The PDK used here is IHP SG13G2 with a modified .lib file: the timing, capacitance and power values were changed, while the .lef, .gds and wire RC files are unchanged. All results below are for the modified .lib, and differ from what the original PDK gives.

File: src/rtl/wash_seq_ctrl.sv
// wash_seq_ctrl: washing-machine drum sequencer.
// Each wash cycle runs CW -> P1 (pause) -> CCW -> P2 (pause), repeated
// 'cycles' times. hold freezes the sequence, abort ends it early, and done
// pulses once when a run completes normally.
// Optional feature macro: WASH_LID_INTERLOCK_EN adds a lid_open input. An
// open lid acts as hold while running and blocks start while idle.
// Control semantics: start/cycles are sampled only in IDLE. hold is a level.
// abort is sampled on every edge while busy. There is no valid/ready
// handshake. The phase output exposes the FSM state directly.
module wash_seq_ctrl #(
    parameter int TW      = 8,
    parameter int CW_T    = 20,
    parameter int CCW_T   = 20,
    parameter int PAUSE_T = 10,
    parameter int NW      = 4
) (
    input  logic          clk,
    input  logic          rst_n,
    input  logic          start,
    input  logic [NW-1:0] cycles,
    input  logic          hold,
    input  logic          abort,
`ifdef WASH_LID_INTERLOCK_EN
    input  logic          lid_open,
`endif
    output logic [1:0]    motor,
    output logic          busy,
    output logic          done,
    output logic [2:0]    phase,
    output logic [NW-1:0] remain
);

    typedef enum logic [2:0] {
        S_IDLE = 3'd0,
        S_CW   = 3'd1,
        S_P1   = 3'd2,
        S_CCW  = 3'd3,
        S_P2   = 3'd4
    } state_t;

    localparam logic [1:0] M_STOP = 2'd0;
    localparam logic [1:0] M_CW   = 2'd1;
    localparam logic [1:0] M_CCW  = 2'd2;

    state_t        state;
    logic [TW-1:0] timer;
    logic [TW-1:0] last_tick;
    logic          lid;
    logic          freeze;
    logic          expire;

`ifdef WASH_LID_INTERLOCK_EN
    assign lid = lid_open;
`else
    assign lid = 1'b0;
`endif

    // An open lid behaves exactly like hold while a run is in progress.
    assign freeze = hold | lid;
    assign expire = (timer == last_tick);
    assign phase  = state;

    // Final timer value of the current phase; timer counts 0..T-1.
    always_comb begin
        last_tick = TW'(PAUSE_T - 1);
        case (state)
            S_CW:    last_tick = TW'(CW_T - 1);
            S_CCW:   last_tick = TW'(CCW_T - 1);
            default: last_tick = TW'(PAUSE_T - 1);
        endcase
    end

    // Sequencer FSM with registered outputs. Priority while busy:
    // abort, then freeze, then phase expiry / timer advance.
    always_ff @(posedge clk) begin
        if (!rst_n) begin
            state  <= S_IDLE;
            timer  <= '0;
            remain <= '0;
            motor  <= M_STOP;
            busy   <= 1'b0;
            done   <= 1'b0;
        end else begin
            done <= 1'b0;
            if (state == S_IDLE) begin
                if (start && (cycles != '0) && !lid) begin
                    state  <= S_CW;
                    timer  <= '0;
                    remain <= cycles;
                    motor  <= M_CW;
                    busy   <= 1'b1;
                end
            end else if (abort) begin
                state  <= S_IDLE;
                timer  <= '0;
                remain <= '0;
                motor  <= M_STOP;
                busy   <= 1'b0;
            end else if (freeze) begin
                // State and timer hold their values; only the drum stops.
                motor <= M_STOP;
            end else if (!expire) begin
                timer <= timer + 1'b1;
                // Restores drive after a freeze as well as holding it steady.
                if (state == S_CW) begin
                    motor <= M_CW;
                end else if (state == S_CCW) begin
                    motor <= M_CCW;
                end else begin
                    motor <= M_STOP;
                end
            end else begin
                timer <= '0;
                case (state)
                    S_CW: begin
                        state <= S_P1;
                        motor <= M_STOP;
                    end
                    S_P1: begin
                        state <= S_CCW;
                        motor <= M_CCW;
                    end
                    S_CCW: begin
                        state <= S_P2;
                        motor <= M_STOP;
                    end
                    default: begin
                        if (remain > NW'(1)) begin
                            remain <= remain - 1'b1;
                            state  <= S_CW;
                            motor  <= M_CW;
                        end else begin
                            remain <= '0;
                            state  <= S_IDLE;
                            motor  <= M_STOP;
                            busy   <= 1'b0;
                            done   <= 1'b1;
                        end
                    end
                endcase
            end
        end
    end

endmodule

File: config.mk
export PLATFORM = ihp-sg13g2
export DESIGN_NAME = wash_seq_ctrl
export DESIGN_NICKNAME = d
export VERILOG_FILES = /design/src/rtl/wash_seq_ctrl.sv
export SDC_FILE = /design/constraint.sdc
export NUM_CORES = 1
export LEC_CHECK = 0
export ABC_AREA = 1
export BUFFER_PORTS_ARGS = -buffer_cell sg13g2_buf_2
export CORE_MARGIN = 22
export CORE_UTILIZATION = 45
export DETAILED_ROUTE_END_ITERATION = 8
export LIB_FILES = /design/modified/sg13g2_stdcell_typ_1p20V_25C.lib
export MAX_ROUTING_LAYER = Metal4
export PLACE_DENSITY = 0.73
export SLEW_MARGIN = 10
export SYNTH_ARGS = -nofsm -noshare
export SYNTH_HDL_FRONTEND = slang
export SYNTH_SLANG_ARGS = --single-unit
File: constraint.sdc
create_clock -name clk -period 2 [get_ports clk]
set_input_delay 0.1 -clock clk [delete_from_list [all_inputs] [get_ports clk]]
set_output_delay 0.1 -clock clk [all_outputs]
set_load 0.01 [all_outputs]
File: ihp-sg13g2_excerpts/config.mk
# From ihp-sg13g2/config.mk (excerpt)
# The design's config.mk overrides what is set with ?=.
export DONT_USE_CELLS += \
sg13g2_lgcp_1 \
sg13g2_sighold \
sg13g2_slgcp_1 \
sg13g2_dfrbp_2
export IO_PLACER_V ?= Metal2
export IO_PLACER_H ?= Metal3
export CORE_MARGIN ?= 17.5
export PLACE_DENSITY ?= 0.65
export MIN_ROUTING_LAYER    ?= Metal2
export MAX_ROUTING_LAYER    ?= Metal5
File: ihp-sg13g2_excerpts/tech.lef
# From ihp-sg13g2/lef/sg13g2_tech.lef (excerpt)
LAYER Metal2
  TYPE ROUTING ;
  DIRECTION VERTICAL ;
  PITCH 0.48 ;
  WIDTH 0.20 ;
END Metal2
LAYER Metal3
  TYPE ROUTING ;
  DIRECTION HORIZONTAL ;
  PITCH 0.42 ;
  WIDTH 0.20 ;
END Metal3
LAYER Metal4
  TYPE ROUTING ;
  DIRECTION VERTICAL ;
  PITCH 0.48 ;
  WIDTH 0.20 ;
END Metal4
LAYER Metal5
  TYPE ROUTING ;
  DIRECTION HORIZONTAL ;
  PITCH 0.42 ;
  WIDTH 0.20 ;
END Metal5
# From ihp-sg13g2/lef/sg13g2_stdcell.lef (excerpt)
SITE CoreSite
  CLASS CORE ;
  SIZE 0.48 BY 3.78 ;
END CoreSite
File: ihp-sg13g2_excerpts/setRC.tcl
# From ihp-sg13g2/setRC.tcl (excerpt)
# kohm/um and pF/um, for estimates until the routed wires are extracted.
set_layer_rc -layer Metal2 -resistance 2.53519E-03 -capacitance 1.69121E-04
set_layer_rc -layer Metal3 -resistance 1.54329E-03 -capacitance 1.82832E-04
set_layer_rc -layer Metal4 -resistance 6.31424E-04 -capacitance 1.66454E-04
set_layer_rc -layer Metal5 -resistance 6.84051E-04 -capacitance 8.57431E-05
set_wire_rc -signal -resistance 2.07259E-03 -capacitance 1.73072E-04
set_wire_rc -clock -resistance 2.48603E-03 -capacitance 1.44812E-04
File: ihp-sg13g2_excerpts/modified/cells.lib
/* Modified .lib (not the original IHP SG13G2 values) */
/* An excerpt, not the whole library; the values are the modified ones that the flow read. Cells:
   for some kinds of gate, the type with the most total area after synthesis of run 1. Some cells of
   the worst setup path after synthesis of run 1 are included. Some of that path's arcs have their
   delay table, with only the index points near the path's slews and loads. The other tables are
   samples, cut to their first index points. Other cells, attributes and tables are omitted. */
/* /design/modified/sg13g2_stdcell_typ_1p20V_25C.lib (modified) */
library (sg13g2_stdcell_typ_1p20V_25C) {
  delay_model : table_lookup;
  capacitive_load_unit (1,pf);
  leakage_power_unit : "1pW";
  time_unit : "1ns";
  voltage_unit : "1V";
  nom_voltage : 1.2;
  power_lut_template (POWER_7x7ds1) {
    variable_1 : input_transition_time;
    variable_2 : total_output_net_capacitance;
  }
  lu_table_template (TIMING_DELAY_7x7ds1) {
    variable_1 : input_net_transition;
    variable_2 : total_output_net_capacitance;
  }
  power_lut_template (passive_POWER_7x1ds1) {
    variable_1 : input_transition_time;
  }
  cell (sg13g2_a21oi_1) {
    area : 9.072;
    cell_leakage_power : 141.951;
    pin (Y) {
      direction : "output";
      function : "!((A1*A2)+B1)";
      timing () {
        related_pin : "A1";
        timing_sense : negative_unate;
        timing_type : combinational;
        cell_rise (TIMING_DELAY_7x7ds1) {
          index_1 ("0.0186, 0.0966, 0.174");
          index_2 ("0.001, 0.0234");
          values ( \
            "0.0534776, 0.203721", \
            "0.0828185, 0.240725", \
            "0.0988797, 0.271835" \
          );
        }
      }
    }
    pin (A1) {
      direction : "input";
      capacitance : 0.00322489;
      rise_capacitance : 0.00319493;
      fall_capacitance : 0.00325485;
    }
    pin (A2) {
      direction : "input";
      capacitance : 0.00326295;
      rise_capacitance : 0.00331253;
      fall_capacitance : 0.00321338;
    }
    pin (B1) {
      direction : "input";
      capacitance : 0.00307977;
      rise_capacitance : 0.00315522;
      fall_capacitance : 0.00300434;
    }
  }
  cell (sg13g2_and3_1) {
    area : 12.7008;
    cell_leakage_power : 288.924;
    pin (X) {
      direction : "output";
      function : "(A*B*C)";
      timing () {
        related_pin : "A";
        timing_sense : positive_unate;
        timing_type : combinational;
        cell_rise (TIMING_DELAY_7x7ds1) {
          index_1 ("0.0186, 0.0966, 0.174");
          index_2 ("0.001, 0.0234");
          values ( \
            "0.0863044, 0.158888", \
            "0.116832, 0.189905", \
            "0.139055, 0.213602" \
          );
        }
      }
    }
    pin (A) {
      direction : "input";
      capacitance : 0.00251036;
      rise_capacitance : 0.00250331;
      fall_capacitance : 0.0025174;
    }
    pin (B) {
      direction : "input";
      capacitance : 0.00248927;
      rise_capacitance : 0.00253096;
      fall_capacitance : 0.00244757;
    }
    pin (C) {
      direction : "input";
      capacitance : 0.00249726;
      rise_capacitance : 0.00255084;
      fall_capacitance : 0.00244367;
    }
  }
  cell (sg13g2_buf_1) {
    area : 7.2576;
    cell_leakage_power : 179.817;
    pin (X) {
      direction : "output";
      function : "A";
      timing () {
        related_pin : "A";
        timing_sense : positive_unate;
        timing_type : combinational;
        cell_rise (TIMING_DELAY_7x7ds1) {
          index_1 ("0.0186, 0.0966");
          index_2 ("0.001, 0.0234, 0.039");
          values ( \
            "0.0690843, 0.160288, 0.220858", \
            "0.115334, 0.207427, 0.268096" \
          );
        }
      }
    }
    pin (A) {
      direction : "input";
      capacitance : 0.00228602;
      rise_capacitance : 0.00231566;
      fall_capacitance : 0.00225639;
    }
  }
  cell (sg13g2_dfrbpq_1) {
    area : 48.9888;
    cell_leakage_power : 908.718;
    pin (Q) {
      direction : "output";
      function : "IQ";
      timing () {
        related_pin : "CLK";
        timing_sense : non_unate;
        timing_type : rising_edge;
        cell_fall (TIMING_DELAY_7x7ds1) {
          index_1 ("0.0186, 0.0966, 0.174");
          index_2 ("0.001, 0.0234, 0.039");
          values ( \
            "0.158914, 0.215392, 0.251043", \
            "0.197651, 0.254259, 0.290051", \
            "0.223692, 0.28027, 0.316024" \
          );
        }
      }
    }
    pin (CLK) {
      direction : "input";
      capacitance : 0.00310204;
      rise_capacitance : 0.00332567;
      fall_capacitance : 0.00284114;
      internal_power () {
        rise_power (passive_POWER_7x1ds1) {
          index_1 ("0.0186, 0.0966");
          values ( \
            "0.0107154, 0.0103407" \
          );
        }
      }
    }
    pin (D) {
      direction : "input";
      capacitance : 0.00158997;
      rise_capacitance : 0.00157867;
      fall_capacitance : 0.00160129;
    }
    pin (RESET_B) {
      direction : "input";
      capacitance : 0.00569706;
      rise_capacitance : 0.00570818;
      fall_capacitance : 0.00568779;
    }
    ff (IQ,IQN) {
      clear : "RESET_B'";
      clocked_on : "CLK";
      next_state : "D";
    }
  }
  cell (sg13g2_inv_1) {
    area : 5.4432;
    cell_leakage_power : 103.955;
    pin (Y) {
      direction : "output";
      function : "!(A)";
    }
    pin (A) {
      direction : "input";
      capacitance : 0.00318287;
      rise_capacitance : 0.00324031;
      fall_capacitance : 0.00312544;
    }
  }
  cell (sg13g2_inv_2) {
    area : 7.2576;
    pin (Y) {
      direction : "output";
      function : "!(A)";
      timing () {
        related_pin : "A";
        timing_sense : negative_unate;
        timing_type : combinational;
        cell_rise (TIMING_DELAY_7x7ds1) {
          index_1 ("0.0186, 0.0966, 0.174, 0.3294");
          index_2 ("0.001, 0.0468, 0.078");
          values ( \
            "0.0175242, 0.0826161, 0.124998", \
            "0.0329902, 0.124182, 0.168263", \
            "0.0405, 0.156903, 0.206274", \
            "0.0494648, 0.207845, 0.270045" \
          );
        }
      }
    }
    pin (A) {
      direction : "input";
      capacitance : 0.00629912;
      rise_capacitance : 0.0064118;
      fall_capacitance : 0.00618642;
    }
  }
  cell (sg13g2_nand2_1) {
    area : 7.2576;
    cell_leakage_power : 155.992;
    pin (Y) {
      direction : "output";
      function : "!(A*B)";
      timing () {
        related_pin : "A";
        timing_sense : negative_unate;
        timing_type : combinational;
        cell_fall (TIMING_DELAY_7x7ds1) {
          index_1 ("0.0186, 0.0966");
          index_2 ("0.001, 0.0234, 0.039");
          values ( \
            "0.0367821, 0.151453, 0.229217", \
            "0.0645761, 0.202031, 0.280816" \
          );
        }
      }
      internal_power () {
        related_pin : "B";
        rise_power (POWER_7x7ds1) {
          index_1 ("0.0186, 0.0966, 0.174");
          index_2 ("0.001, 0.0234, 0.039");
          values ( \
            "0.00153452, 0.00165058, 0.00163117", \
            "0.00141451, 0.0015435, 0.00154758", \
            "0.00150603, 0.00149498, 0.00152418" \
          );
        }
      }
    }
    pin (A) {
      direction : "input";
      capacitance : 0.00360741;
      rise_capacitance : 0.00365955;
      fall_capacitance : 0.00355528;
    }
    pin (B) {
      direction : "input";
      capacitance : 0.00372265;
      rise_capacitance : 0.00387004;
      fall_capacitance : 0.00357525;
    }
  }
  cell (sg13g2_nor2_1) {
    area : 7.2576;
    cell_leakage_power : 110.288;
    pin (Y) {
      direction : "output";
      function : "!(A+B)";
    }
    pin (A) {
      direction : "input";
      capacitance : 0.003588;
      rise_capacitance : 0.00355437;
      fall_capacitance : 0.00362163;
    }
    pin (B) {
      direction : "input";
      capacitance : 0.00344449;
      rise_capacitance : 0.00353147;
      fall_capacitance : 0.0033575;
    }
  }
  cell (sg13g2_nor2_2) {
    area : 10.8864;
    pin (Y) {
      direction : "output";
      function : "!(A+B)";
      timing () {
        related_pin : "A";
        timing_sense : negative_unate;
        timing_type : combinational;
        cell_rise (TIMING_DELAY_7x7ds1) {
          index_1 ("0.0966, 0.174, 0.3294");
          index_2 ("0.001, 0.0234, 0.039");
          values ( \
            "0.0947194, 0.206716, 0.276407", \
            "0.112632, 0.242702, 0.316458", \
            "0.133848, 0.299709, 0.384541" \
          );
        }
      }
    }
    pin (A) {
      direction : "input";
      capacitance : 0.00684792;
      rise_capacitance : 0.00679397;
      fall_capacitance : 0.00690187;
    }
    pin (B) {
      direction : "input";
      capacitance : 0.0066131;
      rise_capacitance : 0.00678632;
      fall_capacitance : 0.00643986;
    }
  }
  cell (sg13g2_o21ai_1) {
    area : 9.072;
    cell_leakage_power : 212.755;
    pin (Y) {
      direction : "output";
      function : "!((A1+A2)*B1)";
      timing () {
        related_pin : "A2";
        timing_sense : negative_unate;
        timing_type : combinational;
        cell_fall (TIMING_DELAY_7x7ds1) {
          index_1 ("0.0186, 0.0966");
          index_2 ("0.0234, 0.039, 0.0648");
          values ( \
            "0.131, 0.193903, 0.297976", \
            "0.165366, 0.229082, 0.333382" \
          );
        }
      }
      internal_power () {
        related_pin : "B1";
        rise_power (POWER_7x7ds1) {
          index_1 ("0.0186, 0.0966");
          index_2 ("0.001, 0.0234");
          values ( \
            "0.00193328, 0.00251954", \
            "0.0017582, 0.0022501" \
          );
        }
      }
    }
    pin (A1) {
      direction : "input";
      capacitance : 0.003911;
      rise_capacitance : 0.00401845;
      fall_capacitance : 0.00380355;
    }
    pin (A2) {
      direction : "input";
      capacitance : 0.0038751;
      rise_capacitance : 0.00409195;
      fall_capacitance : 0.00365825;
    }
    pin (B1) {
      direction : "input";
      capacitance : 0.00372317;
      rise_capacitance : 0.00382756;
      fall_capacitance : 0.00361878;
    }
  }
  cell (sg13g2_or3_1) {
    area : 12.7008;
    cell_leakage_power : 237.75;
    pin (X) {
      direction : "output";
      function : "(A+B+C)";
      timing () {
        related_pin : "A";
        timing_sense : positive_unate;
        timing_type : combinational;
        cell_rise (TIMING_DELAY_7x7ds1) {
          index_1 ("0.0186, 0.0966, 0.174");
          index_2 ("0.001, 0.0234, 0.039");
          values ( \
            "0.0600375, 0.122943, 0.163594", \
            "0.0980611, 0.161334, 0.201947", \
            "0.123912, 0.1882, 0.228778" \
          );
        }
      }
    }
    pin (A) {
      direction : "input";
      capacitance : 0.00230886;
      rise_capacitance : 0.00231828;
      fall_capacitance : 0.00229946;
    }
    pin (B) {
      direction : "input";
      capacitance : 0.00224959;
      rise_capacitance : 0.0022823;
      fall_capacitance : 0.00221688;
    }
    pin (C) {
      direction : "input";
      capacitance : 0.00213874;
      rise_capacitance : 0.00222446;
      fall_capacitance : 0.00205303;
    }
  }
  cell (sg13g2_tiehi) {
    area : 7.2576;
    cell_leakage_power : 81.2925;
    pin (L_HI) {
      direction : "output";
      function : "1";
    }
  }
  cell (sg13g2_xnor2_1) {
    area : 14.5152;
    cell_leakage_power : 399.272;
    pin (Y) {
      direction : "output";
      function : "!(A^B)";
      timing () {
        related_pin : "A";
        timing_sense : non_unate;
        timing_type : combinational;
        cell_rise (TIMING_DELAY_7x7ds1) {
          index_1 ("0.0186, 0.0966, 0.174");
          index_2 ("0.001, 0.0234, 0.039");
          values ( \
            "0.0750666, 0.257253, 0.381359", \
            "0.113074, 0.301645, 0.426253", \
            "0.136685, 0.339986, 0.465671" \
          );
        }
      }
    }
    pin (A) {
      direction : "input";
      capacitance : 0.00489096;
      rise_capacitance : 0.00491983;
      fall_capacitance : 0.00486208;
    }
    pin (B) {
      direction : "input";
      capacitance : 0.00442683;
      rise_capacitance : 0.00444536;
      fall_capacitance : 0.0044083;
    }
  }
}
(results with the modified .lib)
======== The excerpt's cells in the synthesized netlist of run 1 ========
cells by type
  cell type         count  area of all instances (um2)
  dfrbpq_1          19     930.8
  nand2_1           24     174.2
  o21ai_1           16     145.2
  a21oi_1           15     136.1
  inv_1             20     108.9
  nor2_1            12     87.1
  and3_1            3      38.1
  nor2_2            2      21.8
  inv_2             2      14.5
  xnor2_1           1      14.5
  or3_1             1      12.7
  buf_1             1      7.3
  tiehi             1      7.3
  other types (14)  31     324.7
  total             148    2,023.0

======== Cell delays on the worst setup path before layout of run 1 ========
No wires, ideal clock.
launch
  kind .................................... register to register
  launch clock arrival .................... 0.0000 ns
arcs
  cell type  timing arc  transitions  input slew (ns)  fanout  load capacitance (pF)  cell delay (ns)  output arrival (ns)
  dfrbpq_1   CLK->Q      rise->fall   0.0000           7       0.0341                 0.2306           0.2306
  nor2_2     A->Y        fall->rise   0.1140           1       0.0071                 0.1304           0.3610
  nand2_2    A->Y        rise->fall   0.0874           4       0.0260                 0.1354           0.4964
  nand2_2    A->Y        fall->rise   0.1169           3       0.0106                 0.0753           0.5717
  o21ai_1    A2->Y       rise->fall   0.0606           6       0.0255                 0.1580           0.7297
  a21oi_2    B1->Y       fall->rise   0.1606           7       0.0317                 0.2134           0.9431
  nand2_2    A->Y        rise->fall   0.1940           6       0.0237                 0.1674           1.1106
  inv_2      A->Y        fall->rise   0.1321           3       0.0110                 0.0588           1.1694
  nand2_1    A->Y        rise->fall   0.0480           1       0.0032                 0.0596           1.2290
  a21oi_1    A1->Y       fall->rise   0.0472           1       0.0016                 0.0682           1.2972
at the end point
  data arrival time ....................... 1.2972 ns
  data required time ...................... 1.8662 ns
  slack ................................... 0.5690 ns

(results with the modified .lib)
==> metrics.csv, run 1 <==
stage;metric;value;unit
logic_synthesis;Distinct cells, synth;27;
placement;placed insts;184;
clock_tree;CTS tree;built;
logic_synthesis;Seq/Total Area, Yosys;46.0;%
timing;Hold Vio Cnt, Final;0;
flow_run;Max Cap Violations;0;
route;Post-DRT Antenna Nets;0;
clock_tree;clock root cell;buf_2;
clock_tree;TritonCTS buffer count;5;
cells_and_area;fillers;238;
timing;max-fanout violation count;0;
floorplanning;Top Ports;20;
clock_tree;H-Tree Depth;2;
timing;Setup-failing EPs final;0;
worst_setup_path;Setup CP Type;reg2reg;
cells_and_area;area grow syn2layout;17.1;%
logic_synthesis;Mapped Cells;148;
worst_setup_path;Critical Path Source;phase[0];
timing;setup TNS;0;ns
clock_tree;clk slew on worst S/H paths;0.10;ns
floorplanning;die width;111;um
global_route;vias in the first global route;1040;
route;# DRC;0;
floorplanning;initial core utilization;47.2;%
route;vias;1035;
floorplanning;Core Rows;17;
logic_synthesis;yosys warns;1;
timing;fin crit period;1.76;ns
timing;worst clock skew;0.0203;ns
logic_synthesis;Post-Syn Area;0.00202;mm^2
clock_tree;CTS sink cnt;19;
timing;worst hold slack;0.0879;ns
global_route;first-pass GRT wire length;6.15;mm
timing;Slew @ Worst Pin;0.353;ns
pwr;Worst VDD drop;0.00403;V
worst_setup_path;CP max FO;7;
worst_setup_path;critical path capture point type;flip-flop;
timing;max-slew violations;0;
timing;RSZ-0062 raised after global routing;no;
global_route;global route total overflow;0;
hold_path;worst min-delay path class;in2reg;
cells_and_area;Final #Nets;200;
placement;HPWL Detailed;3.04;mm
clock_tree;Setup Fix Bufs, Post-CTS;0;
clock_tree;hold buffers post-CTS;0;
logic_synthesis;Synth Area per Inst;13.7;um^2
worst_setup_path;Startpoint Class;flip-flop;
global_route;largest net degree at the start of global routing;9;
timing;max_slew headroom;85.9;%
floorplanning;Chip Height;111;um
logic_synthesis;Yosys reg bits;19;
hold_path;hold_sp;rst_n;
worst_setup_path;FF-to-FF Start;phase[0];
global_route;initial antenna violation count;0;
worst_setup_path;worst endpoint required time;2.14;ns
floorplanning;Die Footprint;0.0123;mm^2
cells_and_area;ANT cells;0;
placement;buffers added on ports;19;
route;Starting DRT DRC Count;81;
clock_tree;Max Root-Sink Buffers;2;
route;DR vias/cell;5.45;
timing;FMAX;568;MHz
timing;Final Cycle Share;88.1;%
placement;routability cong.;0.609;
floorplanning;area of the core;0.00429;mm^2
clock_tree;Skew-Pair Late Insertion Delay;0.30;ns
worst_setup_path;Register-to-Register Path Depth;9;
route;wire length per cell;20.0;um
route;drt first pass iters;4;
clock_tree;post-CTS sizing;0;
run_status;status;finished, final reports clean;
cells_and_area;Final Non-Filler Cells;190;
worst_setup_path;WP data arrival;1.90;ns
route;final WL;3.79;mm
cells_and_area;share of cells above drive strength 1;19.5;%
floorplanning;Tapcell Cnt;0;
global_route;GRT Total Usage;6.40;%
pwr;Total Power;1.10;mW
pwr;LEAKAGE;190;nW
hold_path;WHS Path Cells;3;
pwr;Pwr Density;464;mW/mm^2
routing by layer:
layer	wire [um]	track usage (%)	vias up
Metal5	0	-	-
Metal4	146	0.0393	0
Metal3	1510	6.67	39
Metal2	2140	12.4	434
Metal1	-	-	562
cell families (layout without fill, tap and decap cells):
group                  count (synthesis)  count (layout)  share of synthesized area [%]
other                                  1              19                          0.359
AND/OR/NAND/NOR                       67              67                           28.8
flip-flops                            19              19                           46.0
buffers and inverters                 25              49                           7.53
AO/OA/AOI/OAI                         34              34                           15.9
XOR/XNOR                               2               2                           1.44
worst paths after layout:
path                                  to  slack (ns)
worst max-delay path            timer[1]        0.24
worst min-delay path            phase[0]        0.09
worst max register to register  timer[1]        0.24
worst min register to register      busy        0.36
sequential cells by signal, indices dropped and copies added (netlist names):
| signal | cells |
|---|---|
| done | 1 |
| motor | 2 |
| phase | 3 |
| timer | 8 |
| remain | 4 |
| busy | 1 |
cell usage after synthesis, drive strengths merged:
cell    instances  area [um^2]
tiehi           1         7.26
a22oi           1         10.8
a21oi          16          151
xnor2           1         14.5
nand4           2         21.8
nor4            1         10.9
and3            3         38.1
nand2b          3         27.2
nand2          29          229
and2            1         9.07
a221oi          1         14.5
nor3            6         61.7
inv            24          145
o21ai          16          145
nand3           6         54.4
xor2            1         14.5
or2             1         9.07
dfrbpq         19          931
nor2           14          109
or3             1         12.7
buf             1         7.26
metrics by stage:
step           setup slack (ns)  utilization, %  instance area, um^2
6_report                  0.239            55.3                 2370
5_1_grt                  0.0975            55.3                 2370
4_1_cts                   0.258            55.3                 2370
3_5_place_dp              0.312            54.1                 2320
3_3_place_gp              0.372            54.1                 2320
2_1_floorplan             0.569               -                 2150
cells in the final DEF, fill, tap and decap left out, drive strengths merged, types with 6 or more instances in the layout:
master and n:
o21ai 16, a21oi 16, tiehi 19, nand2 29
dfrbpq 19, nor3 6, nor2 14, nand3 6
inv 25, buf 24
layout make-up:
class	instances	area, um^2	area share [%]
Clock buffer	5	45.4	1.91
Timing Repair Buffer	19	172	7.27
Multi-Input combinational cell	103	933	39.4
Sequential cell	19	931	39.3
Clock inverter	1	5.44	0.230
Inverter	24	145	6.13
Tie cell	19	138	5.82
report_power, final:
group,internal (mW),switching [mW]
Sequential,0.576,0.0467
Combinational,0.104,0.252
Clock,0.0322,0.0881
Total,0.712,0.387
critical path: stages (launching register included):
cell and delay (ns):
dfrbpq_1 0.29, nor2_2 0.14, nand2_2 0.18, inv_4 0.08
nand2_2 0.11, o21ai_1 0.19, a21oi_2 0.21, inv_2 0.07
nand2_2 0.15, nor3_1 0.18
(Power assumes the default switching activity.)
==> run 2, diff against run 1 <==
Settings changed: CORE_MARGIN 22 to 25, HOLD_SLACK_MARGIN set to 0.1, PLACE_DENSITY 0.73 to 0.76.
(results with the modified .lib)
==> metrics.csv, run 2 (same netlist as run 1, synthesis figures left out) <==
stage;metric;value;unit
placement;area post-placement;0.00232;mm^2
cells_and_area;Reg with most FFs;timer;
global_route;initial antenna violation count;0;
worst_setup_path;FF-to-FF Start;phase[0];
cells_and_area;commonest non-fill, non-tap cells in the layout;24 x nand2_1, 24 x buf_2, 21 x inv_1;
timing;max-fanout violation count;0;
pwr;Reg power frac;56.5;%
timing;worst hold slack;0.129;ns
timing;max-slew violations;0;
timing;fin crit period;1.73;ns
worst_setup_path;critical path capture point type;flip-flop;
worst_setup_path;Reg2Reg Setup Slack;0.27;ns
floorplanning;Die Footprint;0.0137;mm^2
clock_tree;Setup Fix Bufs, Post-CTS;0;
worst_setup_path;WP data arrival;1.86;ns
clock_tree;H-Tree Depth;2;
timing;setup TNS;0;ns
route;vias;1038;
timing;RSZ-0062 raised after global routing;no;
worst_setup_path;Register-to-Register Path Depth;9;
hold_path;hold_sp;start;
pwr;LEAKAGE;180;nW
hold_path;WHS Path Cells;4;
route;wire length per cell;20.3;um
global_route;vias in the first global route;1100;
pwr;Pwr Density;462;mW/mm^2
cells_and_area;area grow syn2layout;17.9;%
cells_and_area;ANT cells;0;
pwr;Worst VDD drop;0.00446;V
pwr;clock share of power;11.1;%
timing;final worst slack;0.269;ns
timing;FMAX;578;MHz
clock_tree;CTS sink cnt;19;
floorplanning;Tapcell Cnt;0;
pwr;P_sw;0.389;mW
global_route;first-pass GRT wire length;6.41;mm
worst_setup_path;Setup CP Type;reg2reg;
hold_path;worst min-delay path class;in2reg;
pwr;sw frac;35.3;%
clock_tree;clk slew on worst S/H paths;0.09;ns
placement;HPWL Detailed;3.03;mm
route;Post-DRT Antenna Nets;0;
floorplanning;Chip Height;117;um
placement;placed insts;184;
cells_and_area;Final Non-Filler Cells;191;
clock_tree;CTS tree;built;
timing;Slew @ Worst Pin;0.351;ns
clock_tree;Skew-Pair Late Insertion Delay;0.30;ns
cells_and_area;Design Area, Final;0.00239;mm^2
route;Metal4 WL;111;um
floorplanning;area of the core;0.00426;mm^2
global_route;GRT Total Usage;5.92;%
timing;Setup-failing EPs final;0;
route;# DRC;0;
floorplanning;Top Ports;20;
cells_and_area;max reg flops;8;
route;final WL;3.88;mm
floorplanning;die width;117;um
worst_setup_path;Startpoint Class;flip-flop;
pwr;Combinational Power Share;32.4;%
route;DRT Metal2 WL;2.23;mm
route;drt first pass iters;4;
floorplanning;Core Rows;17;
placement;Setup WS pre-CTS;0.315;ns
worst_setup_path;worst endpoint required time;2.13;ns
route;Metal3 WL;1.54;mm
hold_path;Endpoint, Worst Hold;motor[1];
worst_setup_path;CP max FO;7;
clock_tree;TritonCTS buffer count;5;
placement;buffers added on ports;19;
cells_and_area;Final #Nets;201;
clock_tree;clock root cell;buf_2;
route;Starting DRT DRC Count;83;
timing;Hold Vio Cnt, Final;0;
route;DR vias/cell;5.43;
placement;routability cong.;0.602;
timing;Final Cycle Share;86.5;%
cells_and_area;share of cells above drive strength 1;19.4;%
clock_tree;Max Root-Sink Buffers;2;
timing;max_slew headroom;86.0;%
flow_run;Max Cap Violations;0;
worst_setup_path;reg2reg end;timer[4];
global_route;global route total overflow;0;
floorplanning;initial core utilization;47.5;%
timing;worst clock skew;0.00784;ns
pwr;Pint;0.712;mW
run_status;status;finished, final reports clean;
global_route;largest net degree at the start of global routing;9;
## run 2: cell count changes in the layout (fill, tap and decap cells not counted)
| cell | previous run | this run |
|---|---|---|
| dlygate4sd3_1 | 0 | 1 |
## run 2: worst max-delay path, stage by stage, from the launching register on
cell      delay, ns
dfrbpq_1       0.28
nor2_2         0.14
nand2_2        0.17
inv_4          0.08
nand2_2        0.11
o21ai_1        0.18
a21oi_2        0.21
inv_2          0.08
nand2_2        0.14
nor3_1         0.18
## run 2: power groups by stage
stage / Clock [mW] / Combinational [mW] / Sequential [mW]
2_1_floorplan: 0 / 0.248 / 0.637
3_3_place_gp: 0 / 0.350 / 0.631
3_5_place_dp: 0 / 0.356 / 0.635
4_1_cts: 0.130 / 0.361 / 0.621
5_1_grt: 0.145 / 0.409 / 0.626
6_report: 0.122 / 0.357 / 0.622
## run 2: worst max-delay path by stage
stage,depth (start not counted),to,slack [ns],startpoint
final,9,timer[4],0.27,phase[0]
after CTS,9,timer[4],0.27,phase[0]
after global routing,10,remain[2],0.12,phase[0]
after floorplan,9,remain[0],0.57,phase[0]
after global placement,9,timer[2],0.38,phase[0]
after detailed placement,9,timer[1],0.32,phase[0]
## run 2: final cells by class
type / count / area [um^2]
fill: 255 / 1870
inverter: 24 / 145
clock inverter: 1 / 5.44
timing repair buffer: 20 / 189
clock buffer: 5 / 45.4
sequential: 19 / 931
multi-input combinational: 103 / 933
tie: 19 / 138
## run 2: per-stage QoR
stage / power [mW] / utilization, %
final: 1.10 / 56.1
after global routing: 1.18 / 56.1
after CTS: 1.11 / 56.1
after detailed placement: 0.991 / 54.5
after global placement: 0.981 / 54.5
after floorplan: 0.885 / -
## run 2: what timing repair did
item	in CTS	in global routing
hold buffers	1	0
gates resized for setup	0	0
hold endpoints to repair	3	0
## run 2: layer usage
layer | vias to the layer above | track usage, % | share of wire (%)
Metal5 | - | - | 0
Metal4 | 0 | 0.203 | 2.9
Metal3 | 19 | 5.96 | 40
Metal2 | 452 | 11.6 | 57
Metal1 | 567 | - | -
==> run 3, diff against run 2 <==
Settings changed: CTS_BUF_LIST set to sg13g2_buf_4.
(results with the modified .lib)
==> metrics.csv, run 3 (same netlist as run 1, synthesis figures left out) <==
stage;metric;value;unit
run_status;status;finished, final reports clean;
floorplanning;Tapcell Cnt;0;
pwr;Reg power frac;55.4;%
floorplanning;Core Rows;17;
timing;final worst slack;0.297;ns
worst_setup_path;Startpoint Class;flip-flop;
worst_setup_path;Max stage delay on crit path;0.27;ns
timing;worst hold slack;0.112;ns
route;wire length per cell;19.9;um
cells_and_area;commonest non-fill, non-tap cell in the layout;nand2_1;
timing;Setup-failing EPs final;0;
cells_and_area;commonest non-fill, non-tap cells in the layout;24 x nand2_1, 21 x inv_1, 19 x dfrbpq_1, 19 x tiehi, 19 x buf_2;
pwr;sw frac;34.2;%
worst_setup_path;CP max FO;7;
clock_tree;TritonCTS buffer count;5;
global_route;vias in the first global route;1097;
timing;FMAX;587;MHz
timing;Hold Vio Cnt, Final;0;
placement;routability cong.;0.602;
clock_tree;clk slew on worst S/H paths;0.06;ns
timing;max-slew violations;0;
pwr;Combinational Power Share;31.3;%
cells_and_area;Final Non-Filler Cells;190;
timing;max-fanout violation count;0;
cells_and_area;ANT cells;0;
global_route;first-pass GRT wire length;6.30;mm
pwr;clock share of power;13.3;%
floorplanning;Chip Height;117;um
pwr;P_sw;0.387;mW
timing;Final Cycle Share;85.2;%
route;vias;1011;
global_route;largest net degree at the start of global routing;9;
worst_setup_path;Setup CP Type;reg2reg;
route;Post-DRT Antenna Nets;0;
placement;Setup WS pre-CTS;0.315;ns
placement;placed insts;184;
timing;worst clock skew;0.00332;ns
floorplanning;Die Footprint;0.0137;mm^2
clock_tree;hold buffers post-CTS;0;
cells_and_area;Final #Nets;200;
cells_and_area;max reg flops;8;
global_route;global route total overflow;0;
hold_path;worst min-delay path class;in2reg;
pwr;Worst VDD drop;0.00850;V
route;drt first pass iters;4;
worst_setup_path;Critical Path, Cell by Cell;nor2_2 -> nand2_2 -> inv_4 -> nand2_2 -> o21ai_1 -> a21oi_2 -> inv_2 -> nand2_2 -> nor3_1;
floorplanning;Top Ports;20;
timing;setup TNS;0;ns
worst_setup_path;WP data arrival;1.82;ns
route;DR vias/cell;5.32;
clock_tree;CTS sink cnt;19;
global_route;initial antenna violation count;0;
route;Starting DRT DRC Count;87;
worst_setup_path;CP max-delay cell;dfrbpq_1;
worst_setup_path;worst endpoint required time;2.11;ns
cells_and_area;area grow syn2layout;18.5;%
timing;max_slew headroom;86.3;%
pwr;Pwr Density;471;mW/mm^2
clock_tree;clock root cell;buf_4;
clock_tree;Setup Fix Bufs, Post-CTS;0;
clock_tree;Skew-Pair Late Insertion Delay;0.27;ns
route;final WL;3.79;mm
clock_tree;Max Root-Sink Buffers;2;
cells_and_area;fillers;257;
worst_setup_path;critical path capture point type;flip-flop;
pwr;LEAKAGE;178;nW
cells_and_area;Reg with most FFs;timer;
floorplanning;area of the core;0.00426;mm^2
route;# DRC;0;
pwr;Pint;0.743;mW
cells_and_area;share of cells above drive strength 1;19.5;%
worst_setup_path;CP most frequent cell;nand2_2;
floorplanning;die width;117;um
flow_run;Max Cap Violations;0;
timing;RSZ-0062 raised after global routing;no;
global_route;GRT Total Usage;5.77;%
clock_tree;H-Tree Depth;2;
placement;buffers added on ports;19;
timing;fin crit period;1.70;ns
floorplanning;initial core utilization;47.5;%
clock_tree;post-CTS sizing;0;
placement;HPWL Detailed;3.03;mm
clock_tree;CTS tree;built;
timing;Slew @ Worst Pin;0.344;ns
==> run 3: worst paths after layout <==
path / from / end / slack (ns) / cells past startpoint
worst min-delay path: rst_n / motor[0] / 0.11 / 3
worst max-delay path: phase[0] / timer[4] / 0.30 / 9
worst max register to register: phase[0] / timer[4] / 0.30 / 9
worst min register to register: busy / busy / 0.35 / 2
==> run 3: critical path, delay by kind of cell, from the launching register on <==
kind                   cells  cell delay (ns)
AOI/OAI and AO/OA          2             0.39
and+or+nand+nor            5             0.73
buffers and inverters      2             0.15
DFF                        1             0.27
==> run 3: metrics by stage <==
stage | util (%) | area (um^2) | total power, mW
4_1_cts | 56.3 | 2400 | 1.14
5_1_grt | 56.3 | 2400 | 1.21
6_report | 56.3 | 2400 | 1.13
3_3_place_gp | 54.5 | 2320 | 0.981
3_5_place_dp | 54.5 | 2320 | 0.991
2_1_floorplan | - | 2150 | 0.885
==> run 3: power by group through the flow <==
| stage | logic [mW] | registers (mW) | clock network [mW] |
|---|---|---|---|
| final | 0.354 | 0.626 | 0.150 |
| after global routing | 0.406 | 0.631 | 0.175 |
| after CTS | 0.358 | 0.626 | 0.159 |
| after detailed placement | 0.356 | 0.635 | 0 |
| after global placement | 0.350 | 0.631 | 0 |
| after floorplan | 0.248 | 0.637 | 0 |
==> run 3: area by class of cell <==
class	instances	area (um^2)	area share [%]
clock buffers	5	72.6	3.03
clock inverters	1	5.44	0.227
inverters	24	145	6.06
multi-input cells	103	933	38.9
flip-flops and latches	19	931	38.8
tie cells	19	138	5.75
repair buffers	19	172	7.19
==> run 3: layer usage <==
metal / vias up / global-route usage (%) / wire length [um]
Metal5: - / - / 0
Metal4: 0 / 0.169 / 107
Metal3: 20 / 6.22 / 1540
Metal2: 426 / 10.8 / 2130
Metal1: 565 / - / -
